## config.mk

```make
export PLATFORM = ihp-sg13g2
export DESIGN_NAME = k054539_rom_arb
export DESIGN_NICKNAME = d
export VERILOG_FILES = /design/src/rtl/k054539_rom_arb.sv
export SDC_FILE = /design/constraint.sdc
export NUM_CORES = 1
export LEC_CHECK = 0
export ABC_AREA = 1
export BUFFER_PORTS_ARGS = -buffer_cell sg13g2_buf_2
export CAP_MARGIN = 20
export CORE_AREA = 17 17 171 174
export DETAILED_ROUTE_END_ITERATION = 12
export DIE_AREA = 0 0 188 191
export PLACE_DENSITY_LB_ADDON = 0.25
export SETUP_SLACK_MARGIN = 0.02
export SLEW_MARGIN = 40
export SYNTH_ARGS = -nofsm -noshare
export SYNTH_HDL_FRONTEND = slang
export SYNTH_SLANG_ARGS = --single-unit
```

## constraint.sdc

```tcl
create_clock -name CLK -period 4.6 [get_ports CLK]
set_input_delay 0.69 -clock CLK [delete_from_list [all_inputs] [get_ports CLK]]
set_output_delay 0.69 -clock CLK [all_outputs]
set_load 0.03 [all_outputs]
```

## src/rtl/k054539_rom_arb.sv

```systemverilog
// k054539_rom_arb: shares the external ROM/RAM bus (RA/RD pads) between the
// per-channel sample fetchers and the host indirect access port.
// Every access is IDLE -> ADDR -> ACCESS -> DONE, so one slot is ACC_CYC+3 cycles.
module k054539_rom_arb #(
   parameter int NCH     = 8,
   parameter int AW      = 24,
   parameter int ACC_CYC = 4
) (
   input  logic              CLK,
   input  logic              RES,
   input  logic [NCH-1:0]    CH_REQ,
   input  logic [NCH*AW-1:0] CH_ADDR,
   output logic [NCH-1:0]    CH_ACK,
   output logic [7:0]        CH_RDATA,
   input  logic              CPU_REQ,
   input  logic              CPU_WE,
   input  logic [AW-1:0]     CPU_ADDR,
   input  logic [7:0]        CPU_WDATA,
   output logic              CPU_ACK,
   output logic [7:0]        CPU_RDATA,
   output logic              NWAIT,
   output logic [AW-1:0]     RA,
   input  logic [7:0]        RD_IN,
   output logic [7:0]        RD_OUT,
   output logic              RD_OE,
   output logic              NROE,
   output logic              NRWE
);

   localparam int CW = (NCH > 1) ? $clog2(NCH) : 1;

   typedef enum logic [1:0] {
      IDLE,
      ADDR,
      ACCESS,
      DONE
   } state_t;

   state_t        r_state;
   state_t        w_nextState;
   logic [CW-1:0] r_rr;
   logic [CW-1:0] r_chSel;
   logic [CW-1:0] w_chWin;
   logic [CW-1:0] w_rrNext;
   logic          w_chAny;
   logic          w_cpuWin;
   logic          r_cpuLast;
   logic          r_isCpu;
   logic          r_isWrite;
   logic [3:0]    r_cnt;
   logic [AW-1:0] r_ra;
   logic [7:0]    r_rdOut;
   logic [7:0]    r_chRdata;
   logic [7:0]    r_cpuRdata;

   // Round-robin scan of the channel requests starting at the rr pointer
   always_comb begin
      int            idxInt;
      logic [CW-1:0] idx;
      w_chAny = 1'b0;
      w_chWin = '0;
      idxInt  = 0;
      idx     = '0;
      for (int k = 0; k < NCH; k++) begin
         idxInt = int'(r_rr) + k;
         if (idxInt >= NCH) begin
            idxInt = idxInt - NCH;
         end
         idx = CW'(idxInt);
         if (!w_chAny && CH_REQ[idx]) begin
            w_chAny = 1'b1;
            w_chWin = idx;
         end
      end
   end

   // Host wins unless it had the previous slot while a channel is waiting
   always_comb begin
      w_cpuWin = CPU_REQ && (!r_cpuLast || !w_chAny);
      w_rrNext = (w_chWin == CW'(NCH - 1)) ? '0 : w_chWin + 1'b1;
   end

   // State register; reset aborts any access in flight
   always_ff @(posedge CLK or posedge RES) begin
      if (RES) begin
         r_state <= IDLE;
      end else begin
         r_state <= w_nextState;
      end
   end

   // Next-state logic for the access sequence
   always_comb begin
      w_nextState = r_state;
      case (r_state)
         IDLE:    if (CPU_REQ || w_chAny) w_nextState = ADDR;
         ADDR:    w_nextState = ACCESS;
         ACCESS:  if (r_cnt == 4'd0) w_nextState = DONE;
         DONE:    w_nextState = IDLE;
         default: w_nextState = IDLE;
      endcase
   end

   // Grant latching, strobe counter and read-data capture
   always_ff @(posedge CLK or posedge RES) begin
      if (RES) begin
         r_rr       <= '0;
         r_chSel    <= '0;
         r_cpuLast  <= 1'b0;
         r_isCpu    <= 1'b0;
         r_isWrite  <= 1'b0;
         r_cnt      <= 4'd0;
         r_ra       <= '0;
         r_rdOut    <= 8'd0;
         r_chRdata  <= 8'd0;
         r_cpuRdata <= 8'd0;
      end else begin
         case (r_state)
            IDLE: begin
               if (w_cpuWin) begin
                  r_isCpu   <= 1'b1;
                  r_isWrite <= CPU_WE;
                  r_ra      <= CPU_ADDR;
                  r_cpuLast <= 1'b1;
                  if (CPU_WE) begin
                     r_rdOut <= CPU_WDATA;
                  end
               end else if (w_chAny) begin
                  r_isCpu   <= 1'b0;
                  r_isWrite <= 1'b0;
                  r_chSel   <= w_chWin;
                  r_ra      <= CH_ADDR[int'(w_chWin)*AW +: AW];
                  r_rr      <= w_rrNext;
                  r_cpuLast <= 1'b0;
               end
            end
            ADDR: begin
               r_cnt <= 4'(ACC_CYC - 1);
            end
            ACCESS: begin
               if (r_cnt == 4'd0) begin
                  if (!r_isWrite) begin
                     if (r_isCpu) begin
                        r_cpuRdata <= RD_IN;
                     end else begin
                        r_chRdata <= RD_IN;
                     end
                  end
               end else begin
                  r_cnt <= r_cnt - 4'd1;
               end
            end
            default: begin
            end
         endcase
      end
   end

   // Pad-side and requester-side outputs decoded from the registered state
   always_comb begin
      RA        = r_ra;
      RD_OUT    = r_rdOut;
      RD_OE     = r_isCpu && r_isWrite && (r_state != IDLE);
      NROE      = !((r_state == ACCESS) && !r_isWrite);
      NRWE      = !((r_state == ACCESS) && r_isWrite);
      CPU_ACK   = (r_state == DONE) && r_isCpu;
      CH_ACK    = ((r_state == DONE) && !r_isCpu) ? (NCH'(1) << r_chSel) : '0;
      CH_RDATA  = r_chRdata;
      CPU_RDATA = r_cpuRdata;
      NWAIT     = ~(CPU_REQ & ~CPU_ACK);
   end

endmodule
```

==> results of run 1 <==
==> sequential cells by signal, indices dropped and copies added (netlist names) <==
signal,cells
r_isWrite,1
r_rr,3
RD_OUT,8
RA,24
CPU_RDATA,8
r_isCpu,1
r_state,2
CH_RDATA,8
r_cnt,4
r_chSel,3
==> tightest hold or removal path, stage by stage, from the launching register on <==
cell      delay, ps
dfrbpq_1        170
nand2_1          40
o21ai_1          40
==> per-stage QoR <==
stage          setup WS, ps  util (%)
6_report               1316     56.14
5_1_grt               879.2     56.14
4_1_cts                1392     56.14
3_5_place_dp           1333     52.95
3_3_place_gp           1410     52.95
2_1_floorplan          2362         -
==> cell type report <==
class | instances | share of cell area (%)
Clock buffer | 17 | 5.607
Clock inverter | 2 | 0.08146
Inverter | 59 | 2.430
Multi-Input combinational cell | 699 | 44.45
Sequential cell | 62 | 22.73
Timing Repair Buffer | 379 | 24.71
==> synthesized netlist by cell type, drive strengths merged, types with 6 or more instances <==
cell type    n  share of area [%]
buf         56                6.8
nand3b       6               0.76
nor3        11                1.1
nor2b       21                2.2
nand2b      77                7.0
nor2        81                6.0
a22oi        6               0.65
o21ai       55                5.0
nand4        6               0.65
nand2      261                 19
a21oi       52                4.7
dfrbpq      62                 30
nand3      106                9.6
mux2         8                1.5
inv         59                3.3
==> worst paths after layout <==
check                                         startpoint                       end  slack (ps)  depth (start not counted)
worst max-delay path                 r_rr[0]$_DFFE_PP0P_         RA[9]$_DFFE_PP0P_        1320                         22
worst max register to register       r_rr[0]$_DFFE_PP0P_         RA[9]$_DFFE_PP0P_        1320                         22
worst min-delay path            CPU_RDATA[7]$_DFFE_PP0P_  CPU_RDATA[7]$_DFFE_PP0P_         290                          2
worst min register to register  CPU_RDATA[7]$_DFFE_PP0P_  CPU_RDATA[7]$_DFFE_PP0P_         290                          2
min in group asynchronous                            RES        RA[13]$_DFFE_PP0P_         730                          2
max in group asynchronous                            RES        RA[10]$_DFFE_PP0P_        3140                          5
==> kinds of logic (layout without fill, tap and decap cells) <==
logic type / Yosys count / after routing / share of synthesized area [%]
AO/OA/AOI/OAI: 116 / 116 / 10.75
multiplexers: 8 / 8 / 1.454
flip-flops: 62 / 62 / 30.41
buffers and inverters: 115 / 457 / 10.10
AND/OR/NAND/NOR: 570 / 570 / 46.55
XOR/XNOR: 5 / 5 / 0.7268
==> metal layers <==
layer / vias up / share of wire (%) / global-route usage [%] / routed length [microns]
Metal1: 3540 / - / - / -
Metal2: 2954 / 51 / 29.34 / 16650
Metal3: 142 / 47 / 20.26 / 15550
Metal4: 0 / 2.3 / 0.1265 / 744
Metal5: - / 0 / 0 / 0
==> impl_metrics.csv, run 1 <==
group,metric,value,unit
run_status,status,"complete, but fails checks",
run_status,violations,"fanout limit",
clocking,cts_root_buf,"buf_8",
synth,yosys_warnings,1,
layout,fin_area,0.01336,sq mm
routing,dr.pass1.iters,4,
sta,setup_viol,0,
worst_setup_path,crit_top_cell,"buf_1",
clocking,cts_tree,"built",
global_routing,grt_usage,12.15,%
sta,maxSlewHeadroom,81.44,%
global_routing,grt_max_degree,17,
floorplan,fp.dieW,188,microns
worst_hold_path,holdCritPathClass,"reg2reg",
clocking,cts_resized,0,
worst_setup_path,required,4770,ps
global_routing,grt_pass1_vias,6950,
placed_design,hpwl,27.86,mm
worst_setup_path,max_stage_delay,330,ps
layout,seqCellArea,0.003037,sq mm
layout,nets,1462,
sta,drv_fanout,1,
global_routing,gr-total-overflow,0,
synth,synth_seq_cells,62,
layout,fin_cells,1218,
sta,fmax,304.5,MHz
layout,area_growth,33.83,%
synth,avgSynthCellArea,11.40,sq um
layout,fillers,1447,
placed_design,gp_congestion,0.6555,
routing,wl,32.94,mm
worst_setup_path,path_max_fanout,8,
sta,hold_violations,0,
worst_setup_path,crit_buf_inv,6,
sta,fin_crit_sh,71.39,%
floorplan,core-area,0.02380,sq mm
worst_setup_path,cp-end-kind,"register",
worst_setup_path,path_delay_family,"simple AND/OR/NAND/NOR gates",
routing,drt_iter0_drc,286,
worst_setup_path,critPathKind,"reg2reg",
worst_setup_path,critPathSlowestCell,"xnor2_1",
synth,ys_seq_area_share,30.41,%
worst_setup_path,crit_chain,"buf_1 > xnor2_1 > nand2_1 > o21ai_1 > nor2_1 > nor2_2 > inv_2 > nor3_2 > nand3_1 > nand3_1 > nor2b_2 > buf_1 > buf_1 > buf_1 > buf_1 > nand2b_1 > nand3_1 > nand3_1 > nand2_1 > nand2_1 > nand2b_1 > nand2_1",
routing,viasPerCell,5.448,
worst_setup_path,cp-start-kind,"register",
worst_setup_path,worstPathArrival,3450,ps
clocking,post_cts.repair.setup_buffers,0,
sta,tns,0,ps
layout,final_common_cell,"buf_2",
layout,drive_gt1_share,27.75,%
clocking,cts_buffer_depth,2,
placed_design,io_buffers,304,
layout,most-common-layout-cells,"304 x buf_2, 260 x nand2_1, 106 x nand3_1",
clocking,clkSinkCount,62,
routing,post_drt_wl_per_cell,27.04,microns
floorplan,initial_core_util,41.95,%
clocking,htree_num_levels,4,
floorplan,num_io_pins,305,
clocking,path_clk_slew,30,ps
run,max-cap-violations,0,
clocking,clock_latency,290,ps
layout,multiInputGateArea,0.005940,sq mm
synth,syn_nets,1120,
sta,drv_slew,0,
synth,syn_area,0.009986,sq mm
routing,route.detailed.drc,0,
routing,final_antenna_net_count,0,
floorplan,nWellTaps,0,
placed_design,post-place-cells,1199,
floorplan,die_height,191,microns
clocking,cts_hold_buf,0,
sta,worst_pin_slew,465.4,ps
placed_design,placed_area,0.01260,sq mm
layout,insertedDiodeCount,0,
global_routing,antenna_found_initial,0,
floorplan,dieArea,0.03591,sq mm
floorplan,rows,41,
synth,synth_cell_type_count,27,
global_routing,grt_pass1_wl,48.95,mm
routing,vias,6636,
clocking,cts_buffers,17,
synth,synth_flop_cell,"dfrbpq_1",
sta,period_needed,3284,ps
synth,syn_inst,876,
sta,clock_skew,13.00,ps
sta,rsz0062_at_grt,"no",
sta,holdWs,289.1,ps
Power of run 1 is left out: the tool's default activity adds up to more than one toggle a clock period on the data nets, which glitch-free logic cannot reach.
==> inputs of run 2 (changes only) <==
ABC_AREA = 0   (was 1)
CORE_AREA = 17 17 173 176   (was 17 17 171 174)
DIE_AREA = 0 0 190 193   (was 0 0 188 191)
clock period = 3.1 ns   (was 4.6 ns; I/O delays follow)
==> impl_metrics.csv, run 2 <==
group,metric,value,unit
synth,synth_flop_cell,"dfrbpq_1",
synth,yosysTopAreaCell,"dfrbpq_1",
routing,wl,29.05,mm
clocking,path_clk_slew,30,ps
worst_setup_path,path_max_fanout,8,
sta,worst_pin_slew,739.5,ps
synth,synth_top_area_share,29.60,%
clocking,htree_num_levels,4,
layout,seqCellArea,0.003037,sq mm
global_routing,grt_pass1_wl,43.60,mm
worst_setup_path,r2r_slack,340,ps
sta,fin_crit_sh,89.16,%
routing,vias,5600,
worst_setup_path,cp-end-kind,"register",
clocking,cts_resized,0,
placed_design,hpwl,24.98,mm
layout,area_growth,31.76,%
clocking,cts_hold_buf,0,
sta,clock_skew,2.039,ps
routing,final_antenna_net_count,0,
pwr,vdd_drop_max,0.006280,V
worst_hold_path,holdCritPathClass,"reg2reg",
clocking,cts_buffers,17,
sta,period_needed,2764,ps
clocking,cts_tree,"built",
clocking,clock_latency,290,ps
layout,nets,1240,
clocking,cts_buffer_depth,2,
placed_design,post-place-cells,977,
clocking,clkSinkCount,62,
sta,holdWs,291.2,ps
floorplan,dieArea,0.03667,sq mm
layout,largest_reg_flops,24,
placed_design,io_buffers,304,
sta,fmax,361.8,MHz
sta,drv_fanout,1,
sta,setup_viol,0,
sta,drv_slew,0,
worst_setup_path,cp-start-kind,"register",
routing,post_drt_wl_per_cell,29.17,microns
placed_design,place_ws,341.3,ps
synth,ys_seq_area_share,29.60,%
synth,avgSynthCellArea,15.43,sq um
synth,yosys_warnings,1,
synth,syn_inst,665,
run,max-cap-violations,0,
floorplan,num_io_pins,305,
synth,synth.most_common_cell,"inv_1",
layout,fillers,1361,
sta,hold_violations,0,
worst_setup_path,required,3250,ps
pwr,power.density,569.6,mW/mm^2
synth,synth_seq_cells,62,
floorplan,rows,41,
floorplan,fp.dieW,190,microns
sta,maxSlewHeadroom,70.51,%
sta,rsz0062_at_grt,"no",
routing,drt_iter0_drc,325,
clocking,cts_root_buf,"buf_8",
floorplan,core-area,0.02410,sq mm
run_status,violations,"fanout limit",
layout,fin_cells,996,
layout,fin_area,0.01352,sq mm
placed_design,placed_area,0.01276,sq mm
clocking,post_cts.repair.setup_buffers,0,
placed_design,gp_congestion,0.6438,
floorplan,initial_core_util,42.57,%
floorplan,nWellTaps,0,
global_routing,antenna_found_initial,0,
layout,drive_gt1_share,33.73,%
global_routing,grt_max_degree,17,
synth,synthTopCellsByArea,"dfrbpq_1 30%, mux4_1 20%, inv_1 11%",
floorplan,die_height,193,microns
routing,dr.pass1.iters,4,
global_routing,grt_usage,10.55,%
routing,viasPerCell,5.622,
sta,setup_ws,336.2,ps
worst_setup_path,worstPathArrival,2910,ps
synth,synth_cell_type_count,34,
global_routing,grt_pass1_vias,6254,
synth,syn_nets,909,
run_status,status,"complete, but fails checks",
worst_setup_path,critPathKind,"reg2reg",
layout,insertedDiodeCount,0,
layout,multiInputGateArea,0.005365,sq mm
synth,ys_top_cells_by_count,"202 x inv_1, 62 x dfrbpq_1, 54 x mux4_1, 46 x o21ai_1, 39 x mux2_1",
layout,most-common-layout-cells,"309 x buf_2, 204 x inv_1, 62 x dfrbpq_1",
routing,route.detailed.drc,0,
pwr,power_leakage,755.7,nW
synth,syn_area,0.01026,sq mm
sta,tns,0,ps
layout,final_common_cell,"buf_2",
global_routing,gr-total-overflow,0,
[run 2: cell count changes in the layout (fill, tap and decap cells not counted), sizes merged, moves of 37 or more]
cell,previous run,this run
a221oi,0,37
mux4,0,54
nand3,106,17
inv,61,205
nand2b,77,29
nor2,81,23
a21oi,52,13
nand2,261,21
[run 2: worst max-delay path, cell delays in order (launching register included)]
cell	delay (ps)
dfrbpq_1	280
buf_1	210
mux4_1	330
mux2_2	190
nor2_2	80
nand3b_1	90
a221oi_1	270
nand2b_1	150
nand3_1	230
nand2_2	140
buf_8	120
buf_1	210
mux4_1	190
a221oi_1	140
[run 2: cell families (layout without fill, tap and decap cells)]
| group | Yosys count | count (layout) | share of synthesized area (%) |
|---|---|---|---|
| xor gates and xnor gates | 7 | 7 | 0.9903 |
| and+or+nand+nor | 144 | 144 | 12.77 |
| buffers and inverters | 254 | 585 | 18.11 |
| muxes | 94 | 94 | 27.14 |
| DFF | 62 | 62 | 29.60 |
| AOI/OAI and AO/OA | 104 | 104 | 11.39 |
[run 2: layout make-up]
cell class              count  area share, %
multi-input cells         349          39.69
repair buffers            363          24.04
flip-flops and latches     62          22.47
inverters                 203          8.187
clock buffers              17          5.543
clock inverters             2        0.08053
[run 2: stage by stage]
| stage | total power [mW] | utilization [%] |
|---|---|---|
| floorplan | 6.056 | - |
| global placement | 6.600 | 52.94 |
| detailed placement | 6.637 | 52.94 |
| CTS | 7.734 | 56.09 |
| global route | 8.142 | 56.09 |
| finish | 7.701 | 56.09 |
[run 2: final timing paths]
path | start | endpoint | cells after the start
setup / recovery | r_rr[0]$_DFFE_PP0P_ | RA[5]$_DFFE_PP0P_ | 13
min in group asynchronous | RES | CPU_RDATA[6]$_DFFE_PP0P_ | 2
setup reg to reg | r_rr[0]$_DFFE_PP0P_ | RA[5]$_DFFE_PP0P_ | 13
hold / removal | r_cnt[3]$_DFFE_PP0P_ | r_cnt[3]$_DFFE_PP0P_ | 2
max in group asynchronous | RES | RD_OUT[7]$_DFFE_PP0P_ | 4
hold reg to reg | r_cnt[3]$_DFFE_PP0P_ | r_cnt[3]$_DFFE_PP0P_ | 2
[run 2: metal layers]
layer	up-vias	routed length (microns)	track usage (%)
Metal5	-	0	0
Metal1	2977	-	-
Metal4	0	251	0
Metal2	2570	14310	24.07
Metal3	53	14490	18.71
[run 2: where the power goes]
group | internal, mW | switching, mW
Clock | 0.772 | 0.298
Combinational | 2.62 | 2.22
Sequential | 1.63 | 0.159
Total | 5.03 | 2.67
Note: power is estimated with default switching activity, not from simulation.
==> inputs of run 3 (changes only) <==
clock period = 3.2 ns   (was 3.1 ns; I/O delays follow)
==> impl_metrics.csv, run 3 (synthesis gave the netlist of run 2 again) <==
group,metric,value,unit
clocking,path_clk_slew,30,ps
worst_setup_path,required,3340,ps
floorplan,core-area,0.02410,sq mm
pwr,p_sw_share,35.06,%
worst_setup_path,cp-end-kind,"register",
layout,fillers,1358,
sta,maxSlewHeadroom,71.67,%
sta,setup_ws,496.3,ps
sta,rsz0062_at_grt,"no",
run_status,violations,"fanout limit",
global_routing,grt_pass1_wl,43.21,mm
pwr,vdd_drop_max,0.008763,V
routing,post_drt_wl_per_cell,29.25,microns
sta,setup_viol,0,
worst_setup_path,reg2reg_from,"r_rr[1]$_DFFE_PP0P_",
placed_design,post-place-cells,978,
routing,wl,29.16,mm
clocking,clock_latency,290,ps
placed_design,gp_congestion,0.6582,
floorplan,initial_core_util,42.57,%
clocking,post_cts.repair.setup_buffers,0,
sta,hold_violations,0,
worst_setup_path,crit_chain,"buf_1 > nand2_1 > xnor2_1 > mux2_1 > nand3b_1 > a221oi_1 > or3_1 > and2_2 > buf_1 > mux4_1 > a221oi_1",
run,max-cap-violations,0,
clocking,cts_tree,"built",
worst_setup_path,critPathKind,"reg2reg",
sta,fmax,369.9,MHz
placed_design,hpwl,24.96,mm
worst_setup_path,max_stage_delay,340,ps
worst_setup_path,crit_buf_inv,2,
sta,period_needed,2704,ps
global_routing,antenna_found_initial,0,
layout,area_growth,31.49,%
worst_setup_path,critPathSlowestCell,"buf_1",
layout,final_common_cell,"buf_2",
routing,final_antenna_net_count,0,
floorplan,nWellTaps,0,
global_routing,grt_max_degree,17,
worst_setup_path,crit_start,"r_rr[1]$_DFFE_PP0P_",
routing,viasPerCell,5.622,
clocking,cts_root_buf,"buf_8",
layout,nets,1241,
clocking,cts_buffer_depth,2,
pwr,power.switching,2.617,mW
sta,worst_pin_slew,710.4,ps
sta,fin_crit_sh,84.49,%
placed_design,io_buffers,304,
floorplan,rows,41,
clocking,htree_num_levels,4,
worst_setup_path,path_max_fanout,8,
global_routing,grt_pass1_vias,6236,
layout,most-common-layout-cells,"308 x buf_2, 204 x inv_1, 62 x dfrbpq_1",
worst_setup_path,worstPathArrival,2840,ps
floorplan,dieArea,0.03667,sq mm
layout,fin_cells,997,
layout,insertedDiodeCount,0,
routing,dr.pass1.iters,4,
clocking,cts_hold_buf,0,
floorplan,num_io_pins,305,
worst_setup_path,path_delay_family,"simple AND/OR/NAND/NOR gates",
routing,vias,5605,
clocking,clkSinkCount,62,
pwr,power_leakage,755.4,nW
pwr,seqPwrFrac,23.2,%
routing,route.detailed.drc,0,
sta,drv_slew,0,
clocking,cts_buffers,17,
pwr,power.density,553.2,mW/mm^2
floorplan,fp.dieW,190,microns
clocking,cts_resized,0,
pwr,clock_power_share,13.9,%
layout,drive_gt1_share,33.40,%
placed_design,place_ws,406.2,ps
sta,clock_skew,4.339,ps
worst_setup_path,cp-start-kind,"register",
worst_hold_path,holdCritPathClass,"reg2reg",
sta,tns,0,ps
floorplan,die_height,193,microns
sta,drv_fanout,1,
global_routing,gr-total-overflow,0,
layout,largest_reg_flops,24,
pwr,combPwrFrac,62.9,%
global_routing,grt_usage,10.48,%
worst_hold_path,holdCritStartpoint,"r_cnt[3]$_DFFE_PP0P_",
pwr,p_int,4.847,mW
routing,drt_iter0_drc,315,
run_status,status,"complete, but fails checks",
## run 3: area by class of cell
type	instances	area (sq um)	area share [%]
timing repair buffer	364	3222	23.88
clock inverter	2	10.89	0.08069
clock buffer	17	749.3	5.554
inverter	203	1107	8.203
sequential	62	3037	22.51
multi-input combinational	349	5365	39.77
## run 3: power by group through the flow
stage	registers [mW]	logic, mW	clock network (mW)
2_1_floorplan	1.97	3.90	0
3_3_place_gp	1.74	4.65	0
3_5_place_dp	1.75	4.67	0
4_1_cts	1.74	4.69	1.05
5_1_grt	1.77	5.04	1.08
6_report	1.73	4.70	1.03
## run 3: worst paths after layout
kind	endpoint	cells past startpoint	slack [ps]
setup / recovery	RA[5]$_DFFE_PP0P_	11	500
hold / removal	r_cnt[3]$_DFFE_PP0P_	2	300
setup reg to reg	RA[5]$_DFFE_PP0P_	11	500
hold reg to reg	r_cnt[3]$_DFFE_PP0P_	2	300
max in group asynchronous	CH_RDATA[3]$_DFFE_PP0P_	4	2150
min in group asynchronous	CPU_RDATA[6]$_DFFE_PP0P_	2	550
## run 3: stage by stage
step / total power, mW / utilization (%) / hold WS (ps) / area (sq um)
6_report: 7.464 / 55.98 / 301.2 / 13490
3_5_place_dp: 6.422 / 52.82 / 290.3 / 12730
4_1_cts: 7.486 / 55.98 / 301.7 / 13490
2_1_floorplan: 5.867 / - / 265.9 / 10260
5_1_grt: 7.888 / 55.98 / 322.2 / 13490
3_3_place_gp: 6.383 / 52.82 / 281.3 / 12730
## run 3: worst register-to-register path, stage by stage, from the launching register on
cell and delay, ps:
dfrbpq_1 210, buf_1 170, nand2_1 140, xnor2_1 250, mux2_1 220, nand3b_1 110, a221oi_1 270, or3_1 170
and2_2 190, buf_1 340, mux4_1 330, a221oi_1 150
## run 3: routing by layer
| layer | track usage [%] | up-vias | wire length (microns) |
|---|---|---|---|
| Metal2 | 23.95 | 2545 | 14200 |
| Metal3 | 18.54 | 80 | 14460 |
| Metal1 | - | 2976 | - |
| Metal4 | 0 | 4 | 491 |
| Metal5 | 0 | - | 14 |
